File: config.mk
export PLATFORM = ihp-sg13g2
export DESIGN_NAME = mem_port_arbiter_flat
export DESIGN_NICKNAME = d
export VERILOG_FILES = /design/src/rtl/mem_port_arbiter_if.sv /design/src/rtl/mem_port_arbiter.sv /design/src/flat_wrapper.sv
export SDC_FILE = /design/constraint.sdc
export NUM_CORES = 1
export LEC_CHECK = 0
export BUFFER_PORTS_ARGS = -buffer_cell sg13g2_buf_2
export CORE_ASPECT_RATIO = 1.2
export CORE_MARGIN = 24
export CORE_UTILIZATION = 25
export CTS_CLUSTER_SIZE = 6
export DETAILED_ROUTE_END_ITERATION = 8
export MAX_ROUTING_LAYER = Metal4
export PLACE_DENSITY = 0.5
export SETUP_SLACK_MARGIN = 0.2
export SLEW_MARGIN = 20
export SYNTH_ARGS = -nofsm -noshare
export SYNTH_HDL_FRONTEND = slang
export SYNTH_SLANG_ARGS = --single-unit
File: constraint.sdc
create_clock -name clk -period 1.26 [get_ports clk]
set_input_delay 0.189 -clock clk [delete_from_list [all_inputs] [get_ports clk]]
set_output_delay 0.189 -clock clk [all_outputs]
set_load 0.005 [all_outputs]
File: src/rtl/mem_port_arbiter_if.sv
// Memory port bundle: CPU and host request ports plus the shared memory bus.
// The arbiter takes the slave view; requesters and the memory take the master view.
interface mem_port_arbiter_if #(
    parameter int AW = 8,
    parameter int DW = 16
);
    logic          cpu_req;
    logic          cpu_we;
    logic [AW-1:0] cpu_addr;
    logic [DW-1:0] cpu_wdata;
    logic          cpu_gnt;
    logic          cpu_rvalid;
    logic [DW-1:0] cpu_rdata;
    logic          cpu_stall;

    logic          host_req;
    logic          host_we;
    logic [AW-1:0] host_addr;
    logic [DW-1:0] host_wdata;
    logic          host_lock;
    logic          host_gnt;
    logic          host_rvalid;
    logic [DW-1:0] host_rdata;

    logic [AW-1:0] mem_addr;
    logic [DW-1:0] mem_wdata;
    logic          mem_we;
    logic [DW-1:0] mem_rdata;

    modport slave (
        input  cpu_req, cpu_we, cpu_addr, cpu_wdata,
        output cpu_gnt, cpu_rvalid, cpu_rdata, cpu_stall,
        input  host_req, host_we, host_addr, host_wdata, host_lock,
        output host_gnt, host_rvalid, host_rdata,
        output mem_addr, mem_wdata, mem_we,
        input  mem_rdata
    );

    modport master (
        output cpu_req, cpu_we, cpu_addr, cpu_wdata,
        input  cpu_gnt, cpu_rvalid, cpu_rdata, cpu_stall,
        output host_req, host_we, host_addr, host_wdata, host_lock,
        input  host_gnt, host_rvalid, host_rdata,
        input  mem_addr, mem_wdata, mem_we,
        output mem_rdata
    );
endinterface

File: src/rtl/mem_port_arbiter.sv
// Host/CPU arbiter for the unified 256x16 memory with CPU starvation guard.
// Optional grant statistics counters are enabled by defining ARB_STATS_EN.
module mem_port_arbiter #(
    parameter int AW       = 8,
    parameter int DW       = 16,
    parameter int MAX_WAIT = 4
) (
    input  logic                clk,
    input  logic                Rst,
    mem_port_arbiter_if.slave   bus,
    output logic [15:0]         cpu_gnt_cnt,
    output logic [15:0]         host_gnt_cnt
);

    localparam logic [3:0] MAX_W = 4'(MAX_WAIT);

    logic [3:0]    wait_cnt;
    logic          cpu_gnt_c;
    logic          host_gnt_c;
    logic          cpu_rd_q;
    logic          host_rd_q;
    logic          cpu_rvalid_c;
    logic          host_rvalid_c;
    logic [DW-1:0] cpu_rdata_q;
    logic [DW-1:0] host_rdata_q;

    // Grant decision: lock, then starvation override, then host, then CPU.
    always_comb begin
        cpu_gnt_c  = 1'b0;
        host_gnt_c = 1'b0;
        if (!Rst) begin
            if (bus.host_lock) begin
                host_gnt_c = bus.host_req;
            end else if (bus.cpu_req && (wait_cnt >= MAX_W)) begin
                cpu_gnt_c = 1'b1;
            end else if (bus.host_req) begin
                host_gnt_c = 1'b1;
            end else if (bus.cpu_req) begin
                cpu_gnt_c = 1'b1;
            end
        end
    end

    assign bus.cpu_gnt   = cpu_gnt_c;
    assign bus.host_gnt  = host_gnt_c;
    assign bus.cpu_stall = ~Rst & bus.cpu_req & ~cpu_gnt_c;

    always_comb begin
        bus.mem_addr  = bus.cpu_addr;
        bus.mem_wdata = bus.cpu_wdata;
        bus.mem_we    = 1'b0;
        if (host_gnt_c) begin
            bus.mem_addr  = bus.host_addr;
            bus.mem_wdata = bus.host_wdata;
            bus.mem_we    = bus.host_we;
        end else if (cpu_gnt_c) begin
            bus.mem_we    = bus.cpu_we;
        end
    end

    always_ff @(posedge clk) begin
        if (Rst || cpu_gnt_c || !bus.cpu_req || bus.host_lock) begin
            wait_cnt <= 4'd0;
        end else if (wait_cnt < MAX_W) begin
            wait_cnt <= wait_cnt + 4'd1;
        end
    end

    always_ff @(posedge clk) begin
        if (Rst) begin
            cpu_rd_q  <= 1'b0;
            host_rd_q <= 1'b0;
        end else begin
            cpu_rd_q  <= cpu_gnt_c & ~bus.cpu_we;
            host_rd_q <= host_gnt_c & ~bus.host_we;
        end
    end

    // A read granted just before reset must not surface during the reset cycle.
    assign cpu_rvalid_c  = cpu_rd_q & ~Rst;
    assign host_rvalid_c = host_rd_q & ~Rst;

    always_ff @(posedge clk) begin
        if (Rst) begin
            cpu_rdata_q  <= '0;
            host_rdata_q <= '0;
        end else begin
            if (cpu_rvalid_c) begin
                cpu_rdata_q <= bus.mem_rdata;
            end
            if (host_rvalid_c) begin
                host_rdata_q <= bus.mem_rdata;
            end
        end
    end

    assign bus.cpu_rvalid  = cpu_rvalid_c;
    assign bus.host_rvalid = host_rvalid_c;
    assign bus.cpu_rdata   = cpu_rvalid_c  ? bus.mem_rdata : cpu_rdata_q;
    assign bus.host_rdata  = host_rvalid_c ? bus.mem_rdata : host_rdata_q;

`ifdef ARB_STATS_EN
    logic [15:0] cpu_cnt_q;
    logic [15:0] host_cnt_q;

    always_ff @(posedge clk) begin
        if (Rst) begin
            cpu_cnt_q  <= '0;
            host_cnt_q <= '0;
        end else begin
            if (cpu_gnt_c && (cpu_cnt_q != 16'hFFFF)) begin
                cpu_cnt_q <= cpu_cnt_q + 16'd1;
            end
            if (host_gnt_c && (host_cnt_q != 16'hFFFF)) begin
                host_cnt_q <= host_cnt_q + 16'd1;
            end
        end
    end

    assign cpu_gnt_cnt  = cpu_cnt_q;
    assign host_gnt_cnt = host_cnt_q;
`else
    assign cpu_gnt_cnt  = 16'd0;
    assign host_gnt_cnt = 16'd0;
`endif

endmodule

File: src/flat_wrapper.sv
// flat-port wrapper written by rule: the top's interface ports become plain ports
module mem_port_arbiter_flat 
#(
    parameter int AW       = 8,
    parameter int DW       = 16,
    parameter int MAX_WAIT = 4
)
  (clk, Rst, cpu_gnt_cnt, host_gnt_cnt, bus_cpu_req, bus_cpu_we, bus_cpu_addr, bus_cpu_wdata, bus_cpu_gnt, bus_cpu_rvalid, bus_cpu_rdata, bus_cpu_stall, bus_host_req, bus_host_we, bus_host_addr, bus_host_wdata, bus_host_lock, bus_host_gnt, bus_host_rvalid, bus_host_rdata, bus_mem_addr, bus_mem_wdata, bus_mem_we, bus_mem_rdata);
  mem_port_arbiter_if #(.AW(AW), .DW(DW)) bus_i ();
  input  logic clk;
  input  logic Rst;
  output logic [15:0] cpu_gnt_cnt;
  output logic [15:0] host_gnt_cnt;
  input wire logic [$bits(bus_i.cpu_req)-1:0] bus_cpu_req;
  input wire logic [$bits(bus_i.cpu_we)-1:0] bus_cpu_we;
  input wire logic [$bits(bus_i.cpu_addr)-1:0] bus_cpu_addr;
  input wire logic [$bits(bus_i.cpu_wdata)-1:0] bus_cpu_wdata;
  output wire logic [$bits(bus_i.cpu_gnt)-1:0] bus_cpu_gnt;
  output wire logic [$bits(bus_i.cpu_rvalid)-1:0] bus_cpu_rvalid;
  output wire logic [$bits(bus_i.cpu_rdata)-1:0] bus_cpu_rdata;
  output wire logic [$bits(bus_i.cpu_stall)-1:0] bus_cpu_stall;
  input wire logic [$bits(bus_i.host_req)-1:0] bus_host_req;
  input wire logic [$bits(bus_i.host_we)-1:0] bus_host_we;
  input wire logic [$bits(bus_i.host_addr)-1:0] bus_host_addr;
  input wire logic [$bits(bus_i.host_wdata)-1:0] bus_host_wdata;
  input wire logic [$bits(bus_i.host_lock)-1:0] bus_host_lock;
  output wire logic [$bits(bus_i.host_gnt)-1:0] bus_host_gnt;
  output wire logic [$bits(bus_i.host_rvalid)-1:0] bus_host_rvalid;
  output wire logic [$bits(bus_i.host_rdata)-1:0] bus_host_rdata;
  output wire logic [$bits(bus_i.mem_addr)-1:0] bus_mem_addr;
  output wire logic [$bits(bus_i.mem_wdata)-1:0] bus_mem_wdata;
  output wire logic [$bits(bus_i.mem_we)-1:0] bus_mem_we;
  input wire logic [$bits(bus_i.mem_rdata)-1:0] bus_mem_rdata;
  assign bus_i.cpu_req = bus_cpu_req;
  assign bus_i.cpu_we = bus_cpu_we;
  assign bus_i.cpu_addr = bus_cpu_addr;
  assign bus_i.cpu_wdata = bus_cpu_wdata;
  assign bus_cpu_gnt = bus_i.cpu_gnt;
  assign bus_cpu_rvalid = bus_i.cpu_rvalid;
  assign bus_cpu_rdata = bus_i.cpu_rdata;
  assign bus_cpu_stall = bus_i.cpu_stall;
  assign bus_i.host_req = bus_host_req;
  assign bus_i.host_we = bus_host_we;
  assign bus_i.host_addr = bus_host_addr;
  assign bus_i.host_wdata = bus_host_wdata;
  assign bus_i.host_lock = bus_host_lock;
  assign bus_host_gnt = bus_i.host_gnt;
  assign bus_host_rvalid = bus_i.host_rvalid;
  assign bus_host_rdata = bus_i.host_rdata;
  assign bus_mem_addr = bus_i.mem_addr;
  assign bus_mem_wdata = bus_i.mem_wdata;
  assign bus_mem_we = bus_i.mem_we;
  assign bus_i.mem_rdata = bus_mem_rdata;
  mem_port_arbiter #(.AW(AW), .DW(DW), .MAX_WAIT(MAX_WAIT)) u_core (.clk(clk), .Rst(Rst), .bus(bus_i), .cpu_gnt_cnt(cpu_gnt_cnt), .host_gnt_cnt(host_gnt_cnt));
endmodule
==> results of run 1 <==
critical path: cells and delay by family, from the launching register on:
family	cells	cell delay, ps
AND/OR/NAND/NOR	1	40
flip-flops	1	180
buffers and inverters	4	350
AO/OA/AOI/OAI	1	120
multiplexers	1	150
sequential cells by signal, summed over array words and instances, names as in the netlist:
register	count
u_core.cpu_rdata_q	16
u_core.host_rdata_q	16
u_core.wait_cnt	4
u_core.cpu_rd_q	1
u_core.host_rd_q	1
per-layer routing:
metal,share of wire [%],vias up,routed length [um]
Metal5,0,-,0
Metal4,0.20,0,26
Metal1,-,1213,-
Metal3,58,12,7409
Metal2,41,965,5248
cells by family after synthesis:
family	Yosys count
buffers and inverters	53
xor gates and xnor gates	1
muxes	56
AOI/OAI and AO/OA	35
DFF	38
other	2
and+or+nand+nor	83
power by group through the flow:
stage / Combinational (mW) / Sequential, mW / Clock (mW)
3_5_place_dp: 0.369 / 1.69 / 0
4_1_cts: 0.386 / 1.68 / 0.880
5_1_grt: 0.464 / 1.68 / 0.931
3_3_place_gp: 0.366 / 1.69 / 0
6_report: 0.421 / 1.68 / 0.853
2_1_floorplan: 0.207 / 1.69 / 0
timing repair:
| action | in CTS | in global routing |
|---|---|---|
| pin swaps | 2 | 1 |
| resized for setup | 12 | 24 |
| hold buffers | 0 | 0 |
| setup endpoints to repair | 61 | 65 |
| setup buffers | 6 | 8 |
worst min path at each step:
stage                       startpoint                  to  depth (start not counted)
floorplan           u_core.wait_cnt[0]  u_core.wait_cnt[0]                          1
global placement    u_core.wait_cnt[0]  u_core.wait_cnt[0]                          1
detailed placement  u_core.wait_cnt[0]  u_core.wait_cnt[0]                          1
CTS                         bus_cpu_we     u_core.cpu_rd_q                          2
global route                bus_cpu_we     u_core.cpu_rd_q                          2
finish                      bus_cpu_we     u_core.cpu_rd_q                          2
through the flow:
step                hold WS (ps)  instances  TNS [ps]
floorplan                  229.3        337         0
global placement           240.3        444         0
detailed placement         243.3        444         0
CTS                        129.2        461         0
global route               128.7        469    -246.0
finish                     135.6        469         0
area by class of cell:
type,instances,share of cell area [%]
multi-input combinational,175,32.07
sequential,38,28.89
timing repair buffer,171,27.26
tie,71,7.982
clock buffer,9,3.288
inverter,3,0.3373
clock inverter,2,0.1686
cells in the final DEF (no fill, tap or decap), types with 21 or more instances in the layout:
master / Yosys / final
a21oi_1: 33 / 33
buf_1: 41 / 24
buf_8: 4 / 21
tiehi: 1 / 38
nand2b_1: 37 / 36
mux2_1: 49 / 49
dfrbpq_1: 38 / 36
tielo: 1 / 33
buf_2: 1 / 132
nand2_1: 33 / 32
==> impl_metrics.ini, run 1 <==
[cts]
htreeDepth = 3
cts-root-buf = buf_8
clk_latency_ps = 170
cts.sinks = 38
clockBufferDepth = 2
cts-buffers-inserted = 9
clkTransAtPathRegs_ps = 30
cts_tree = done

[finish]
stdcell_area_mm2 = 0.006456
area_growth_pct = 44.69
multiInputGateArea_mm2 = 0.002070
seqCellArea_mm2 = 0.001865
final_core_util_pct = 36.86
nFillCells = 1139
drive_gt1_share_pct = 37.10
fin_nets = 540
diodes = 0

[sta]
drv_slew = 0
finalHoldViolations = 0
skew_ps = 2.204
setup_violations = 0
max_slew_margin_pct = 93.64
drv_fanout = 0
max_freq_mhz = 826.2
rsz0062_at_grt = yes
fin_crit_sh_pct = 96.06
period_needed_ps = 1210
timing_worst_slew_pin_value_ps = 159.4
fin_ws_ps = 49.62

[pwr]
peakVddDrop_uv = 14130
pwr-share-seq_pct = 56.8
power_density_mw_per_mm2 = 457.4
p_switching_mw = 0.5075
leakagePower_nw = 729.7
power_mw = 2.953
p_clk_share_pct = 28.9
internal_power_mw = 2.445
power_frac_comb_pct = 14.3
power_switching_share_pct = 17.19

[floorplanning]
io_pins = 165
die_w_um = 170.0
coreArea_mm2 = 0.01751
die-area_mm2 = 0.03303
row_count = 38
die_h_um = 194.3
tap_cells = 0
start_util_pct = 25.48

[logic_synthesis]
synth_compound_area_share_pct = 7.117
synth_top_area_cell = dfrbpq_1
synth_xor_area_share_pct = 0.3253
synth_comb_area_leader = multiplexers
yosysTopAreaCellShare_pct = 41.72
synth.cell_area_mm2 = 0.004462
netlist_instances = 268
yosys-top-cells-area = dfrbpq_1 42%, mux2_1 20%, nand2b_1 7.5%
yosys_most_used_dff = dfrbpq_1
syn_area_per_cell_um2 = 16.65
yosysMostFrequentCell = mux2_1
synth_simple_gate_area_share_pct = 15.41
muxShareOfSynthArea_pct = 23.06
ys_top_cells_by_count = 49 x mux2_1, 41 x buf_1, 38 x dfrbpq_1, 37 x nand2b_1
yosys_warnings = 1
ys_seq_area_share_pct = 41.72
ys_ff_latch = 38
ys_types = 22

[route]
ant_nets = 0
route.detailed.drc = 0
num_vias = 2190
post_drt_wl_per_cell_um = 27.04
drtPass1Iterations = 4
drt-vias-per-instance = 4.670
drtIter0Drc = 55
drt-total-wl_mm = 12.68

[place]
place_hpwl_mm = 10.79
pre_cts_slack_ps = 49.21
dpl_cell_area_mm2 = 0.005877
gp_congestion = 0.8093
port_buffers = 132

[worst_setup_path]
reg2reg_depth = 5
path_cells = nor2_2 -> o21ai_1 -> buf_8 -> buf_16 -> buf_16 -> mux2_1 -> buf_2
critical_path_peak_fanout = 8
crit_path_end = bus_mem_wdata[12]
reg2reg_to = u_core.cpu_rdata_q[12]
path_class = flip-flop to output port
r2r_start = u_core.cpu_rd_q
r2r_slack_ps = 330
critPathLaunch = u_core.wait_cnt[3]
end_kind = output port
cp.arrival_ps = 1020
worst_ep_required_time_ps = 1070
start_kind = flip-flop
max_stage_delay_ps = 180
slowest_stage = dfrbpq_1
critPathMostFrequentCell = buf_16

[grt]
use_metal3_pct = 10.56
grt_overflow = 0
grt_pass1_vias = 2589
grt_pass1_wl_mm = 18.27
grt_max_degree = 9
globalRoutemetal2Util_pct = 10.08
antenna_found_initial = 0
busiest_layer = Metal3
grtUsagemetal4_pct = 0
track_usage_pct = 7.229

[worst_hold_path]
hold_class = input port to flip-flop

[run]
cap_violations = 0

[status]
status = finished clean
(Power assumes the default switching activity.)
==> inputs of run 2 (changes only) <==
clock period = 1.54 ns   (was 1.26 ns; I/O delays follow)
==> run 2 against run 1 <==
Effect of this change: critical path depth fell by 1; sequential power fell by 18%; final cell count fell by 1.9%; register-to-register slack improved by 230 ps; worst hold slack improved by 46 ps; clock power fell by 17%; highest routed layer unchanged; non-clock buffer count fell by 9; sequential share of layout area rose by 1.5 points; utilization fell by 1.9 points.
==> impl_metrics.ini, run 2 (synthesis gave the netlist of run 1 again) <==
[status]
status = finished clean

[finish]
area_growth_pct = 37.21
multiInputGateArea_mm2 = 0.002052
reg_top3 = u_core.cpu_rdata_q (16), u_core.host_rdata_q (16), u_core.wait_cnt (4)
layout_common_cells = 136 x buf_2, 49 x mux2_1, 38 x dfrbpq_1, 38 x tiehi, 37 x nand2b_1
diodes = 0
layout_commonest_cell = buf_2
layout.cells.non_filler = 460
nFillCells = 1179
drive_gt1_share_pct = 34.35
fin_nets = 531
seqCellArea_mm2 = 0.001862

[floorplanning]
die_h_um = 194.3
io_pins = 165
row_count = 38
coreArea_mm2 = 0.01751
start_util_pct = 25.48
tap_cells = 0
die-area_mm2 = 0.03303
die_w_um = 170.0

[sta]
drv_fanout = 0
drv_slew = 0
skew_ps = 1.287
setup_violations = 0
rsz0062_at_grt = no
period_needed_ps = 1271
timing_worst_slew_pin_value_ps = 200.2
fin_crit_sh_pct = 82.52
max_freq_mhz = 786.9
finalHoldViolations = 0
setup_tns_ps = 0
max_slew_margin_pct = 92.02

[pwr]
power_frac_comb_pct = 12.8
p_switching_mw = 0.4143
peakVddDrop_uv = 7293
p_clk_share_pct = 29.6
internal_power_mw = 1.967
leakagePower_nw = 736.8
power_switching_share_pct = 17.39
pwr-share-seq_pct = 57.6
power_density_mw_per_mm2 = 389.2

[cts]
cts_tree = done
htreeDepth = 3
cts.sinks = 38
cts-buffers-inserted = 9
clkTransAtPathRegs_ps = 30
cts-root-buf = buf_8
clk_latency_ps = 170
clockBufferDepth = 2

[grt]
track_usage_pct = 7.014
antenna_found_initial = 0
grt_pass1_wl_mm = 17.58
grt_overflow = 0
grt_pass1_vias = 2464
grt_max_degree = 9

[worst_hold_path]
hold_class = input port to flip-flop

[route]
drt-vias-per-instance = 4.700
route.detailed.drc = 0
drtPass1Iterations = 4
drtIter0Drc = 80
drt-total-wl_mm = 12.56
post_drt_wl_per_cell_um = 27.29
num_vias = 2162
ant_nets = 0

[place]
port_buffers = 132
dp_cells = 446
place_hpwl_mm = 10.61
gp_congestion = 0.7778

[worst_setup_path]
end_kind = output port
path_class = flip-flop to output port
path_cells = nor2_2 -> o21ai_1 -> buf_8 -> buf_4 -> mux2_2 -> buf_2
slowest_stage = dfrbpq_1
cp.arrival_ps = 1040
max_stage_delay_ps = 200
critical_path_peak_fanout = 8
worst_ep_required_time_ps = 1310
start_kind = flip-flop

[run]
cap_violations = 0
==> run 2: cell count changes in the layout (fill, tap and decap cells not counted), moves of 2 or more <==
cell      delta
buf_8       -11
dfrbpq_1     +2
dfrbpq_2     -2
buf_2        +4
buf_16       -2
==> run 2: cell type report <==
cell class	count	share of cell area (%)
clock buffer	9	3.468
clock inverter	2	0.1778
inverter	3	0.2667
multi-input combinational	175	33.52
sequential	38	30.41
tie	71	8.417
timing repair buffer	162	23.74
==> run 2: final timing paths <==
| check | startpoint | endpoint | slack, ps | depth (start not counted) |
|---|---|---|---|---|
| worst max-delay path | u_core.wait_cnt[2] | bus_mem_addr[4] | 270 | 6 |
| worst min-delay path | bus_host_we | u_core.host_rd_q | 180 | 2 |
| worst max register to register | u_core.cpu_rd_q | u_core.cpu_rdata_q[13] | 560 | 5 |
| worst min register to register | u_core.wait_cnt[0] | u_core.wait_cnt[0] | 250 | 1 |
==> run 2: repair_timing <==
| action | 4_1_cts | 5_1_grt |
|---|---|---|
| cloned | 0 | 0 |
| setup buffers | 0 | 3 |
| gates resized for setup | 3 | 5 |
| endpoints found under the setup margin | 19 | 24 |
| hold endpoints to repair | 0 | 0 |
| pin swaps | 0 | 1 |
| hold buffers | 0 | 0 |
==> run 2: routing by layer <==
layer	GRT usage (%)	wire [um]
Metal5	-	0
Metal2	9.528	5151
Metal4	0	51
Metal3	10.45	7352
==> run 2: worst max-delay path: cells and delay by family (launching register included) <==
family                 cells  cell delay, ps
AOI/OAI and AO/OA          1             120
buffers and inverters      3             320
DFF                        1             200
muxes                      1             180
and+or+nand+nor            1              50
==> run 2: stage by stage <==
step	total power, mW	utilization, %	area [um^2]	hold WS, ps	setup WS, ps
3_5_place_dp	1.682	33.42	5853	242.9	204.5
5_1_grt	2.475	34.96	6122	168.1	206.1
3_3_place_gp	1.679	33.42	5853	239.6	214.6
4_1_cts	2.395	34.73	6082	169.3	205.0
6_report	2.382	34.96	6122	181.5	269.2
2_1_floorplan	1.551	-	4962	229.3	528.8
==> run 2: power by group through the flow <==
stage / Clock [mW] / Combinational, mW / Sequential (mW)
detailed placement: 0 / 0.298 / 1.38
finish: 0.704 / 0.305 / 1.37
floorplan: 0 / 0.170 / 1.38
global route: 0.763 / 0.338 / 1.37
CTS: 0.722 / 0.300 / 1.37
global placement: 0 / 0.295 / 1.38
==> inputs of run 3 (changes only) <==
PLACE_DENSITY = 0.52   (was 0.5)
clock period = 1.1 ns   (was 1.54 ns; I/O delays follow)
==> run 3 against run 2 <==
Effect of this change: the run now ends with setup timing unresolved; sequential share of layout area shrank 1.5 points; non-clock buffer count increased by 18; worst hold slack got worse by 65 ps; clock power increased by 39%; final cell count grew 3.9%; combinational power grew 53%; global-route usage is 0.20 points higher; final area rose by 5.7%; count of clock-buffer cells in the layout stayed put; first-iteration DRC count grew 21%; routed wire length increased by 2.8%; clock skew grew 1.6 ps; critical endpoint is now bus_mem_wdata[14].
==> impl_metrics.ini, run 3 (synthesis gave the netlist of run 1 again) <==
[status]
status = finished with violations
violations = setup timing

[floorplanning]
io_pins = 165
coreArea_mm2 = 0.01751
start_util_pct = 25.48
die-area_mm2 = 0.03303
row_count = 38
die_w_um = 170.0
die_h_um = 194.3
tap_cells = 0

[run]
cap_violations = 0

[cts]
cts_tree = done
clkTransAtPathRegs_ps = 30
cts-root-buf = buf_8
cts-buffers-inserted = 9
clockBufferDepth = 2
cts.sinks = 38
clk_latency_ps = 170
htreeDepth = 3

[sta]
fin_crit_sh_pct = 114.0
rsz0062_at_grt = yes
skew_ps = 2.869
timing_worst_slew_pin_value_ps = 181.7
setup_tns_ps = -3163
fin_ws_ps = -154.3
max_slew_margin_pct = 92.75
period_needed_ps = 1254
drv_slew = 0
max_freq_mhz = 797.2
setup_violations = 25
drv_fanout = 0
finalHoldViolations = 0

[worst_setup_path]
start_kind = flip-flop
critPathLaunch = u_core.wait_cnt[3]
reg2reg_to = u_core.cpu_rd_q
crit_path_end = bus_mem_wdata[14]
critical_path_peak_fanout = 8
r2r_start = u_core.wait_cnt[3]
r2r_slack_ps = 50
worst_ep_required_time_ps = 940
reg2reg_depth = 11
cp.arrival_ps = 1090
path_class = flip-flop to output port
end_kind = output port

[place]
place_hpwl_mm = 10.89
gp_congestion = 0.8182
port_buffers = 132

[finish]
layout_common_cells = 135 x buf_2, 49 x mux2_1, 38 x tiehi
seqCellArea_mm2 = 0.001869
drive_gt1_share_pct = 37.03
fin_nets = 549
final_core_util_pct = 36.95
reg_top3 = u_core.cpu_rdata_q (16), u_core.host_rdata_q (16), u_core.wait_cnt (4)
nFillCells = 1153
area_growth_pct = 45.02
diodes = 0
multiInputGateArea_mm2 = 0.002070
layout_commonest_cell = buf_2

[grt]
grt_pass1_vias = 2476
grt_overflow = 0
grt_max_degree = 9
antenna_found_initial = 0
track_usage_pct = 7.216
grt_pass1_wl_mm = 18.23

[route]
num_vias = 2203
ant_nets = 0
post_drt_wl_per_cell_um = 27.00
drt-total-wl_mm = 12.91
drt-vias-per-instance = 4.609
route.detailed.drc = 0
drtIter0Drc = 97
drtPass1Iterations = 4

[worst_hold_path]
hold_class = input port to flip-flop

[pwr]
power_density_mw_per_mm2 = 521.3
peakVddDrop_uv = 11800
leakagePower_nw = 723.5
[run 3: changes by cell type in the layout (fill, tap and decap cells not counted), moves of 2 or more]
cell and delta:
buf_16 +2, dfrbpq_2 +4, buf_8 +6, buf_4 +2, buf_1 +9, dfrbpq_1 -4
[run 3: how the worst min path moves through the flow]
stage                                    end  depth (start not counted)                from  slack, ps
after CTS                   u_core.host_rd_q                          2         bus_host_we        110
after detailed placement  u_core.wait_cnt[0]                          1  u_core.wait_cnt[0]        240
after global routing        u_core.host_rd_q                          2         bus_host_we        110
final                       u_core.host_rd_q                          2         bus_host_we        120
after global placement    u_core.wait_cnt[0]                          1  u_core.wait_cnt[0]        240
after floorplan              u_core.cpu_rd_q                          1          bus_cpu_we        220
[run 3: routing by layer]
layer / track usage [%] / routed length [um] / vias to the layer above
Metal1: - / - / 1239
Metal4: 0 / 23 / 0
Metal2: 10.52 / 5590 / 962
Metal3: 10.20 / 7291 / 2
Metal5: - / 0 / -
[run 3: area by class of cell]
type / instances / area share [%]
inverter: 3 / 0.3365
clock inverter: 2 / 0.1683
sequential: 38 / 28.88
clock buffer: 9 / 3.281
timing repair buffer: 180 / 27.37
multi-input combinational: 175 / 32.00
tie: 71 / 7.964
[run 3: per-stage QoR]
step           cells  worst slack [ps]  power, mW  instance area [um^2]  hold slack [ps]
3_3_place_gp     446            -9.748      2.361                  5915            242.9
2_1_floorplan    337             220.8      2.172                  4962            217.8
3_5_place_dp     446            -47.25      2.369                  5915            243.3
6_report         478            -154.3      3.373                  6470            116.3
4_1_cts          473            -154.1      3.383                  6365            106.7
5_1_grt          478            -243.4      3.514                  6470            106.1
[run 3: repair_timing]
action,CTS,global route
setup endpoints to repair,62,63
gates resized for setup,19,12
setup buffers,16,5
pin swaps,2,2
hold buffers,0,0
[run 3: power by group]
group | internal [mW] | switching [mW] | total (mW)
logic | 0.266 | 0.202 | 0.468
clock network | 0.605 | 0.375 | 0.981
registers | 1.91 | 0.00998 | 1.92
total | 2.78 | 0.587 | 3.37
[run 3: worst max-delay path: stages, from the launching register on]
cell	delay, ps
dfrbpq_2	190
nor2_2	40
o21ai_1	170
buf_4	190
buf_16	90
mux2_1	150
buf_2	90
